`config.mk`:
```
export PLATFORM = ihp-sg13g2
export DESIGN_NAME = apb_master
export DESIGN_NICKNAME = d
export VERILOG_FILES = /design/src/rtl/apb_master.sv
export SDC_FILE = /design/constraint.sdc
export NUM_CORES = 1
export LEC_CHECK = 0
export BUFFER_PORTS_ARGS = -buffer_cell sg13g2_buf_2
export CORE_UTILIZATION = 49
export CTS_BUF_LIST = sg13g2_buf_8
export DETAILED_ROUTE_END_ITERATION = 12
export PLACE_DENSITY = 0.83
export SYNTH_ARGS = -nofsm -noshare
export SYNTH_HDL_FRONTEND = slang
export SYNTH_SLANG_ARGS = --single-unit
```
`constraint.sdc`:
```
create_clock -name pclk -period 1.3 [get_ports pclk]
set_input_delay 0.195 -clock pclk [delete_from_list [all_inputs] [get_ports pclk]]
set_output_delay 0.195 -clock pclk [all_outputs]
set_load 0.02 [all_outputs]
```
`src/rtl/apb_master.sv`:
```
// ============================================================================
// Module   : apb_master
// Brief    : APB requester bridging a valid/ready command/response interface
//            onto APB. Optional ACCESS-phase timeout via `APB_TIMEOUT_EN.
// Revision : 1.0 - initial release
// ============================================================================
`default_nettype none

module apb_master #(
  parameter int ADDR_WIDTH     = 5,
  parameter int DATA_WIDTH     = 32,
  parameter int TIMEOUT_CYCLES = 16
) (
  input  logic                  pclk,
  input  logic                  presetn,
  input  logic                  cmd_valid,
  output logic                  cmd_ready,
  input  logic                  cmd_write,
  input  logic [ADDR_WIDTH-1:0] cmd_addr,
  input  logic [DATA_WIDTH-1:0] cmd_wdata,
  output logic                  rsp_valid,
  input  logic                  rsp_ready,
  output logic [DATA_WIDTH-1:0] rsp_rdata,
  output logic                  rsp_err,
  output logic                  psel,
  output logic                  penable,
  output logic                  pwrite,
  output logic [ADDR_WIDTH-1:0] paddr,
  output logic [DATA_WIDTH-1:0] pwdata,
  input  logic [DATA_WIDTH-1:0] prdata,
  input  logic                  pready,
  input  logic                  pslverr,
  output logic                  busy
);

  typedef enum logic [1:0] {
    S_IDLE   = 2'd0,
    S_SETUP  = 2'd1,
    S_ACCESS = 2'd2,
    S_RESP   = 2'd3
  } state_t;

  localparam logic [DATA_WIDTH-1:0] c_timeout_data = DATA_WIDTH'(32'hDEADBEEF);

  state_t r_state;
  state_t w_next;
  logic   w_timeout;

`ifdef APB_TIMEOUT_EN
  localparam int c_cnt_w = $clog2(TIMEOUT_CYCLES + 1);

  logic [c_cnt_w-1:0] r_to_cnt;

  // Counts stalled ACCESS cycles; the abort fires on the stalled cycle that
  // would bring the count to TIMEOUT_CYCLES.
  always_ff @(posedge pclk or negedge presetn) begin
    if (!presetn) begin
      r_to_cnt <= '0;
    end else if (r_state == S_SETUP) begin
      r_to_cnt <= '0;
    end else if (r_state == S_ACCESS && !pready) begin
      r_to_cnt <= r_to_cnt + 1'b1;
    end
  end

  assign w_timeout = (r_state == S_ACCESS) && !pready &&
                     (r_to_cnt == c_cnt_w'(TIMEOUT_CYCLES - 1));
`else
  logic w_unused_timeout_cfg;
  assign w_unused_timeout_cfg = |TIMEOUT_CYCLES;
  assign w_timeout            = 1'b0;
`endif

  assign cmd_ready = (r_state == S_IDLE);
  assign busy      = (r_state != S_IDLE);

  always_ff @(posedge pclk or negedge presetn) begin
    if (!presetn) begin
      r_state <= S_IDLE;
    end else begin
      r_state <= w_next;
    end
  end

  always_comb begin
    w_next = S_IDLE;
    case (r_state)
      S_IDLE:   w_next = cmd_valid ? S_SETUP : S_IDLE;
      S_SETUP:  w_next = S_ACCESS;
      S_ACCESS: w_next = (pready || w_timeout) ? S_RESP : S_ACCESS;
      S_RESP:   w_next = rsp_ready ? S_IDLE : S_RESP;
      default:  w_next = S_IDLE;
    endcase
  end

  // Bus and response registers; address/data hold until the next accept.
  always_ff @(posedge pclk or negedge presetn) begin
    if (!presetn) begin
      psel      <= 1'b0;
      penable   <= 1'b0;
      pwrite    <= 1'b0;
      paddr     <= '0;
      pwdata    <= '0;
      rsp_valid <= 1'b0;
      rsp_rdata <= '0;
      rsp_err   <= 1'b0;
    end else begin
      case (r_state)
        S_IDLE: begin
          if (cmd_valid) begin
            pwrite  <= cmd_write;
            paddr   <= cmd_addr;
            pwdata  <= cmd_wdata;
            psel    <= 1'b1;
            penable <= 1'b0;
          end
        end
        S_SETUP: begin
          penable <= 1'b1;
        end
        S_ACCESS: begin
          if (pready) begin
            psel      <= 1'b0;
            penable   <= 1'b0;
            rsp_err   <= pslverr;
            rsp_rdata <= pwrite ? '0 : prdata;
            rsp_valid <= 1'b1;
          end else if (w_timeout) begin
            psel      <= 1'b0;
            penable   <= 1'b0;
            rsp_err   <= 1'b1;
            rsp_rdata <= c_timeout_data;
            rsp_valid <= 1'b1;
          end
        end
        S_RESP: begin
          if (rsp_ready) begin
            rsp_valid <= 1'b0;
          end
        end
        default: begin
          psel    <= 1'b0;
          penable <= 1'b0;
        end
      endcase
    end
  end

endmodule

`default_nettype wire

```
## After elaboration in Yosys (flattened, before gate mapping)

Index checks and enable logic that the tools add are counted.

| storage, ports and cells | value |
|---|---|
| flip-flop bits (word level) | 76 |
| bits in latches | 0 |
| RAM bits | 0 |
| ROM bits | 0 |
| input port bits | 76 |
| word-level logic and storage cells | 40 |
| memories kept | 0 |

| operators by class | value |
|---|---|
| $add $sub $neg | 0 |
| multipliers | 0 |
| divide/modulo/power cells | 0 |
| magnitude comparators | 0 |
| equal/unequal tests | 6 |
| shifts and indexed selects | 0 |
| mux-type cells | 15 |
| bitwise gates (word level) | 0 |
| reductions and logical operators | 10 |

Operators by type and width:

| cell | number |
|---|---|
| $mux 32 | 2 |
| $reduce_and 3->1 | 3 |
| $mux 1 | 8 |
| $pmux 2 s4 | 1 |
| $ne 2x2->1 const B | 3 |
| $reduce_bool 2->1 | 3 |
| $eq 2x2->1 const B | 2 |
| $pmux 1 s2 | 2 |
| $reduce_and 2->1 | 2 |
| $pmux 1 s3 | 1 |
| $reduce_bool 3->1 | 1 |
| $eq 2x1->1 const B | 1 |
| $logic_not 2->1 | 1 |
| $mux 2 | 1 |

## Longest topological paths before layout

Gate-level depths: netlist (run 1).

| logic depth | value |
|---|---|
| word-level depth | 3 |
| mapped depth | 6 |
| gate-level depth less buffers | 3 |

## Worst setup path before layout (run 1)

OpenSTA, ideal clock, no wires.

| path | value |
|---|---|
| path kind | register -> register |
| start point | register r_state[1] |
| end point | register paddr[0] |
| library setup time | 0.119 ns |
| arrival time | 0.782 ns |
| data required time | 1.181 ns |
| slack | 0.400 ns |
| cell stages (with the launch flop) | 7 |
| buffers on the path | 3 |
| clock period less this slack | 0.900 ns |
| cell sequence | dfrbpq_1 buf_8 nor2_2 nand2_2 buf_8 buf_16 mux2_1 |

| between the ends | value |
|---|---|
| cells in the longest elaborated chain, start to end | 2 |

RTL lines:

| item | RTL line | RTL |
|---|---|---|
| start, declared | 45 | `state_t r_state;` |
| start signal, assigned | 81 | `r_state <= w_next;` |
| $logic_not 2->1 | - |  |
| named net cmd_ready | 17 | `output logic cmd_ready,` |
| $reduce_and 2->1 (no line) | - |  |
| end signal, assigned | 112 | `paddr <= cmd_addr;` |
| end, declared | 28 | `output logic [ADDR_WIDTH-1:0] paddr,` |

The timed path passes the listed nets, and every way through them passes these cells.
A chain may end at the register's enable or synchronous reset.

## Final worst setup path (run 1)

| path | value |
|---|---|
| start point | register r_state[0] |
| end point | register rsp_rdata[23] |

| between the ends | value |
|---|---|
| cells in the longest elaborated chain, start to end | 2 |

RTL lines:

| item | RTL line | RTL |
|---|---|---|
| $eq 2x2->1 | 108 | `case (r_state)` |
| $reduce_and 2->1 (no line) | - |  |
| end signal, assigned | 126 | `rsp_rdata <= pwrite ? '0 : prdata;` |
| end signal, assigned | 132 | `rsp_rdata <= c_timeout_data;` |
| end, declared | 23 | `output logic [DATA_WIDTH-1:0] rsp_rdata,` |

Every way passes these cells.

==> flow_summary.ini, run 1 <==
[sta]
period_minus_slack_ns = 1.02
tns_ns = 0
fmax_ghz = 0.980
period_share_pct = 78.5
tightestPinTransition_ns = 0.232
drv_fanout = 1
skew_ns = 0.00192
drv_slew = 0
hold_viol = 0
setup_viol = 0
rsz0062_at_grt = false
relSlewSlack_pct = 90.7

[global_routing]
grt_usage_pct = 7.83
grt_pass1_vias = 2556
antenna_found_initial = 0
grt_pass1_wl_mm = 17.2
grt_overflow = 0
grt_max_degree = 17

[pwr]
power_density_nw_per_um2 = 1260
switching_share_pct = 26.1
power.switching_mw = 2.47
internal_power_mw = 6.98
power_frac_seq_pct = 53.5
combPwrFrac_pct = 30.1
ir_drop_mv = 31.7
power_leakage_nw = 295
clockPowerShare_pct = 16.3

[yosys]
synth.distinct_cells = 18
syn-instance-count = 248
netlist_area_um2 = 5680
synth_top_area_share_pct = 65.6
synth_nets = 324
ys_top_cells_by_area = dfrbpq_1 (66%), mux2_1 (12%), o21ai_1 (5.8%), nand2b_1 (5.1%), nand2_1 (4.1%)
synth-main-ff-cell = dfrbpq_1
yosysTopAreaCell = dfrbpq_1
synth_top_cells_by_count = dfrbpq_1 (76), mux2_1 (39), o21ai_1 (36), nand2_1 (32), nand2b_1 (32)
seq_area_frac_synth_pct = 65.6
synth_seq_cells = 76
synth_warnings = 1
syn_avg_cell_area_um2 = 22.9
yosysMostFrequentCell = dfrbpq_1

[drt]
wl_mm = 11.5
vias = 2346
highest_layer = Metal4
vias_per_cell = 5.32
wl_metal4_um = 85
wl_metal2_mm = 6.00
post_drt_wl_per_cell_um = 26.1
drtIter0Drc = 130
drcViolationCount = 0
antenna_left = 0
metal3_length_mm = 5.45
dr.pass1.iters = 4

[critical_path]
crit_type = register to register
crit_path_end_kind = register
critPathMaxFanout = 8
startpoint_type = register
worst-endpoint-arrival_ns = 1.10
required_ns = 1.38

[die]
n_tap_cell = 0
start_util_pct = 50.1
dieArea_um2 = 20300
coreArea_um2 = 11300
die_h_um = 143
ioPinCount = 152
row_count = 28
fp.dieW_um = 143

[layout]
utilization_pct = 66.3
ff_latch_area_um2 = 3720
area_delta_synth_final_pct = 32.4
num_antenna_cells = 0
num-fill-cells = 547
finish.instance_area_um2 = 7510
multi_input_area_um2 = 1690
drive_gt1_share_pct = 39.2
nets = 515

[clock_tree]
cts_buffer_depth = 2
clk_latency_ns = 0.22
cts_tree = built
cts_sinks = 76
holdBufCountCts = 0
postCtsResizedCells = 0
root_buffer = buf_8
htreeDepth = 4
cts_buffers = 17
postCtsSetupBuffers = 0
clk_pin_slew_ns = 0.03

[outcome]
violations = max-fanout violations
status = finished, violations left

[placed_design]
port_buffers = 151
placed_cell_area_um2 = 7090
place_congestion = 0.583
dp_hpwl_mm = 9.51

[job]
maxCapViolations = 0

[hold_path]
hp-class = primary input to register
-- layout by cell type (no fill, tap or decap) --
| cell type | count |
|---|---|
| a21oi_1 | 5 |
| nor2_2 | 1 |
| buf_1 | 33 |
| nand2_2 | 1 |
| nand2b_1 | 32 |
| buf_2 | 153 |
| nand2_1 | 32 |
| inv_1 | 9 |
| nor2b_1 | 2 |
| buf_8 | 18 |
| o21ai_1 | 36 |
| nand3b_1 | 2 |
| a21o_1 | 1 |
| dfrbpq_1 | 76 |
| and2_1 | 1 |
| mux2_1 | 39 |
-- cell families (layout without fill, tap and decap cells) --
group                  Yosys count  after routing  synth area share, %
buffers and inverters           20            213                 4.64
multiplexers                    39             39                 12.5
AND/OR/NAND/NOR                 71             71                 10.5
flip-flops                      76             76                 65.6
AO/OA/AOI/OAI                   42             42                 6.78
-- power by group through the flow --
stage | registers [mW] | logic (mW) | clock network [mW]
4_1_cts | 5.08 | 2.90 | 1.57
3_5_place_dp | 5.09 | 2.92 | 0
6_report | 5.06 | 2.85 | 1.54
5_1_grt | 5.18 | 3.09 | 1.66
2_1_floorplan | 5.62 | 1.18 | 0
3_3_place_gp | 5.08 | 2.83 | 0
-- registers in the layout (all words and copies together), names as in the netlist, 2 cells and up --
name and count:
r_state 2, rsp_rdata 32, pwdata 32, paddr 5
-- path summary, 6_finish.rpt --
| kind | start | end | slack (ns) | cells after the start |
|---|---|---|---|---|
| max | r_state[0] | rsp_rdata[23] | 0.28 | 5 |
| min | prdata[5] | rsp_rdata[5] | 0.15 | 3 |
| max reg2reg | r_state[0] | rsp_rdata[23] | 0.28 | 5 |
| min reg2reg | rsp_rdata[19] | rsp_rdata[19] | 0.28 | 2 |
| max in group asynchronous | presetn | paddr[3] | 0.51 | 4 |
| min in group asynchronous | presetn | pwdata[13] | 0.23 | 1 |
-- critical path, cell delays in order, from the launching register on --
cell	delay, ns
dfrbpq_1	0.26
nand3b_1	0.13
buf_1	0.17
buf_1	0.19
nand2_1	0.08
o21ai_1	0.05
-- layer usage --
layer,vias to the layer above,track usage [%]
Metal1,1275,-
Metal2,1053,18.5
Metal3,18,13.4
Metal4,0,0
Metal5,-,0
-- stage by stage --
stage | cells | setup WS [ns] | power (mW) | hold slack (ns)
2_1_floorplan | 248 | 0.400 | 6.80 | 0.292
3_3_place_gp | 419 | 0.308 | 7.91 | 0.270
3_5_place_dp | 420 | 0.257 | 8.00 | 0.275
4_1_cts | 441 | 0.254 | 9.55 | 0.137
5_1_grt | 441 | 0.163 | 9.93 | 0.136
6_report | 441 | 0.279 | 9.45 | 0.149
-- area by class of cell --
type	instances	share of cell area [%]
Sequential cell	76	49.6
Multi-Input combinational cell	152	22.5
Timing Repair Buffer	187	22.0
Clock buffer	17	5.34
Inverter	5	0.362
Clock inverter	4	0.290
No activity file was read; power rests on OpenSTA's default activity.
==> run 2, diff against run 1 <==
- clock period: 1.3 -> 1 ns (I/O delays scaled with it)
==> run 2 against run 1 <==
Against the previous run: the run still ends with max-fanout violations unresolved; count of clock-buffer cells in the layout is the same; worst hold slack lost 0.050 ns; combinational power grew 34%; core utilization grew 0.99 points; global-route usage grew 0.31 points; final area grew 1.5%; clock power grew 31%; highest routed layer is now Metal5.
==> flow_summary.ini, run 2 (synthesized netlist as in run 1, its figures left out) <==
[outcome]
status = finished, violations left
violations = max-fanout violations

[sta]
skew_ns = 0.00542
setup_viol = 0
holdWs_ns = 0.0988
tns_ns = 0
period_share_pct = 93.1
period_minus_slack_ns = 0.931
drv_slew = 0
hold_viol = 0
fmax_ghz = 1.07
tightestPinTransition_ns = 0.219
drv_fanout = 1
rsz0062_at_grt = false
relSlewSlack_pct = 91.3

[global_routing]
grt_pass1_wl_mm = 17.8
grt_pass1_vias = 2634
antenna_found_initial = 0
grt_usage_pct = 8.14
grt_max_degree = 17
grt_overflow = 0

[drt]
post_drt_wl_per_cell_um = 26.6
vias_per_cell = 5.30
wl_mm = 11.9
vias = 2373
drtIter0Drc = 97
dr.pass1.iters = 5
antenna_left = 0
drcViolationCount = 0

[hold_path]
hp-class = primary input to register

[layout]
ff_latch_area_um2 = 3720
drive_gt1_share_pct = 40.8
top_regs = pwdata: 32 flops, rsp_rdata: 32 flops, paddr: 5 flops
multi_input_area_um2 = 1690
area_delta_synth_final_pct = 34.4
num_antenna_cells = 0
num-fill-cells = 531
final_common_cell = buf_2
utilization_pct = 67.3
final_cell_mix = buf_2 (160), dfrbpq_1 (76), mux2_1 (39)
finish.instance_area_um2 = 7630
nets = 522

[critical_path]
critPathMaxFanout = 8
crit_path_end_kind = register
worst-endpoint-arrival_ns = 1.02
startpoint_type = register
required_ns = 1.09
crit_type = register to register

[clock_tree]
cts_tree = built
clk_pin_slew_ns = 0.03
holdBufCountCts = 0
postCtsSetupBuffers = 0
root_buffer = buf_8
htreeDepth = 4
cts_buffers = 17
cts_sinks = 76
clk_latency_ns = 0.22
cts_buffer_depth = 2

[die]
fp.dieW_um = 143
coreArea_um2 = 11300
n_tap_cell = 0
dieArea_um2 = 20300
start_util_pct = 50.1
row_count = 28
ioPinCount = 152
die_h_um = 143

[placed_design]
place_congestion = 0.581
placed_cell_area_um2 = 7200
dp_hpwl_mm = 9.85
port_buffers = 151

[job]
maxCapViolations = 0

[pwr]
ir_drop_mv = 23.2
power_density_nw_per_um2 = 1630
total_power_mw = 12.4
power_leakage_nw = 293
[run 2: path summary, 6_finish.rpt]
path                               from  cells after the start  slack, ns            end
setup reg to reg             r_state[1]                      5       0.07  rsp_rdata[14]
min in group asynchronous       presetn                      1       0.18      pwdata[4]
max in group asynchronous       presetn                      3       0.50      pwdata[9]
hold reg to reg            rsp_rdata[6]                      2       0.28   rsp_rdata[6]
setup / recovery             r_state[1]                      5       0.07  rsp_rdata[14]
hold / removal               prdata[20]                      3        0.1  rsp_rdata[20]
[run 2: final cells by class]
cell class,count,share of cell area (%)
multi-input cells,152,22.2
clock inverters,4,0.286
repair buffers,194,23.1
clock buffers,17,5.26
inverters,5,0.357
flip-flops and latches,76,48.8
[run 2: critical path: stages (launching register included)]
cell,delay (ns)
dfrbpq_1,0.21
nand3b_1,0.15
buf_8,0.13
buf_8,0.08
buf_2,0.11
o21ai_1,0.12
[run 2: stage by stage]
stage                     setup WS (ns)  cells
after floorplan                  0.0996    248
after global placement           0.0817    427
after detailed placement         0.0537    427
after CTS                        0.0136    448
after global routing            0.00518    448
final                            0.0688    448
[run 2: report_power, final]
group,internal [mW],switching (mW)
logic,1.83,2.01
registers,6.09,0.492
clock network,1.25,0.770
total,9.16,3.27
[run 2: timing repair]
| action | CTS | global route |
|---|---|---|
| setup endpoints to repair | 0 | 5 |
| hold endpoints to repair | 0 | 0 |
| resized for setup | 0 | 2 |
[run 2: routing by layer]
metal | global-route usage [%] | vias to the layer above | wire (um)
Metal5 | 0 | - | 7
Metal4 | 0 | 2 | 112
Metal3 | 13.1 | 32 | 5370
Metal2 | 20.2 | 1049 | 6430
Metal1 | - | 1290 | -
==> run 3, diff against run 2 <==
--- a/config.mk
+++ b/config.mk
@@ -7,8 +7,10 @@
 export LEC_CHECK = 0
 export BUFFER_PORTS_ARGS = -buffer_cell sg13g2_buf_2
-export CORE_UTILIZATION = 49
+export CELL_PAD_IN_SITES_DETAIL_PLACEMENT = 0
+export CELL_PAD_IN_SITES_GLOBAL_PLACEMENT = 2
+export CORE_UTILIZATION = 32
 export CTS_BUF_LIST = sg13g2_buf_8
 export DETAILED_ROUTE_END_ITERATION = 12
-export PLACE_DENSITY = 0.83
+export PLACE_DENSITY_LB_ADDON = 0.1
 export SYNTH_ARGS = -nofsm -noshare
 export SYNTH_HDL_FRONTEND = slang
==> constraint.sdc (replaced) <==
create_clock -name pclk -period 1 [get_ports pclk]
set_input_delay 0.2 -clock pclk [delete_from_list [all_inputs] [get_ports pclk]]
set_output_delay 0.2 -clock pclk [all_outputs]
set_load 0.02 [all_outputs]
==> run 3 against run 2 <==
Against the previous run: the flow still finishes with violations (max-fanout violations); non-clock buffer count down 3; wire length up 4.0%; count of clock-buffer cells in the layout unchanged; total power up 0.19%; maximum frequency up 2.8%; largest cell class unchanged; final area up 0.69%.
==> flow_summary.ini, run 3 (synthesized netlist as in run 1, its figures left out) <==
[drt]
post_drt_wl_per_cell_um = 27.9
wl_mm = 12.4
drcViolationCount = 0
vias_per_cell = 5.11
dr.pass1.iters = 4
antenna_left = 0
vias = 2272
drtIter0Drc = 93

[sta]
drv_slew = 0
relSlewSlack_pct = 93.7
hold_viol = 0
fmax_ghz = 1.10
fin_ws_ns = 0.0946
tns_ns = 0
rsz0062_at_grt = false
setup_viol = 0
skew_ns = 0.00254
drv_fanout = 1
period_minus_slack_ns = 0.905
period_share_pct = 90.5
tightestPinTransition_ns = 0.157

[die]
fp.dieW_um = 168
dieArea_um2 = 28300
coreArea_um2 = 17000
row_count = 34
die_h_um = 168
n_tap_cell = 0
ioPinCount = 152
start_util_pct = 33.3

[pwr]
power_leakage_nw = 636
ir_drop_mv = 15.8
power_density_nw_per_um2 = 1620
total_power_mw = 12.5

[clock_tree]
htreeDepth = 4
cts_sinks = 76
holdBufCountCts = 0
cts_tree = built
root_buffer = buf_8
cts_buffers = 17
clk_latency_ns = 0.22
postCtsSetupBuffers = 0
cts_buffer_depth = 2
clk_pin_slew_ns = 0.03

[global_routing]
grt_overflow = 0
antenna_found_initial = 0
grt_pass1_wl_mm = 18.4
grt_max_degree = 17
grt_usage_pct = 6.01
grt_pass1_vias = 2615

[layout]
nets = 519
num-fill-cells = 1024
top_regs = pwdata: 32 flops, rsp_rdata: 32 flops, paddr: 5 flops
final_cell_mix = buf_2 (163), dfrbpq_1 (76), mux2_1 (39)
multi_input_area_um2 = 1690
final_common_cell = buf_2
drive_gt1_share_pct = 43.4
num_antenna_cells = 0
ff_latch_area_um2 = 3720
area_delta_synth_final_pct = 35.3

[placed_design]
dpl_worst_slack_ns = 0.0406
port_buffers = 151
dp_hpwl_mm = 10.2
place_congestion = 0.533

[critical_path]
required_ns = 0.80
crit_type = register to output port
crit_path_end_kind = output port
crit_slowest_cell = dfrbpq_1
cp_cell_sequence = buf_8, buf_2
critPathMaxFanout = 8
startpoint_type = register
cp_slowest_stage_delay_ns = 0.26
critPathTopFamily = flip-flops
worst-endpoint-arrival_ns = 0.71
path_buf_inv = 2

[outcome]
violations = max-fanout violations
status = finished, violations left

[hold_path]
hp-class = primary input to register

[job]
maxCapViolations = 0
==> run 3: final timing paths <==
kind / to / slack [ns] / from / cells after the start
worst max-delay path: pwrite / 0.09 / pwrite / 2
worst min-delay path: rsp_rdata[13] / 0.15 / prdata[13] / 3
worst max register to register: pwdata[4] / 0.12 / r_state[0] / 5
worst min register to register: rsp_rdata[13] / 0.28 / rsp_rdata[13] / 2
max in group asynchronous: rsp_rdata[27] / 0.48 / presetn / 3
min in group asynchronous: pwdata[15] / 0.24 / presetn / 1
==> run 3: where the power goes <==
group          switching, mW  internal (mW)
Clock                  0.776           1.25
Combinational           1.98           1.88
Sequential             0.479           6.09
==> run 3: repair_timing <==
action | CTS | global route
endpoints found under the setup margin | 0 | 2
gates resized for setup | 0 | 2
endpoints found under the hold margin | 0 | 0
==> run 3: layout make-up <==
type	instances	share of cell area [%]
multi-input combinational	152	22.0
clock inverter	4	0.284
inverter	5	0.354
clock buffer	17	5.22
timing repair buffer	191	23.7
sequential	76	48.5
==> run 3: routing by layer <==
metal	share of wire (%)	track usage [%]	up-vias	wire length (um)
Metal1	-	-	1286	-
Metal2	53	14.1	984	6540
Metal3	47	10.3	2	5860
Metal4	0.0081	0	0	1
Metal5	0	0	-	0
==> run 3: stage by stage <==
stage | instances | hold slack [ns] | utilization (%) | cell area [um2]
6_report | 445 | 0.149 | 45.1 | 7680
5_1_grt | 445 | 0.132 | 45.1 | 7680
4_1_cts | 445 | 0.136 | 45.1 | 7670
3_5_place_dp | 424 | 0.276 | 42.6 | 7250
3_3_place_gp | 424 | 0.271 | 42.6 | 7250
2_1_floorplan | 248 | 0.297 | - | 5680
==> run 3: worst register-to-register path: stages (launching register included) <==
cell,delay (ns)
dfrbpq_1,0.19
nor2_2,0.08
nand2_2,0.12
buf_8,0.12
buf_1,0.11
mux2_1,0.15
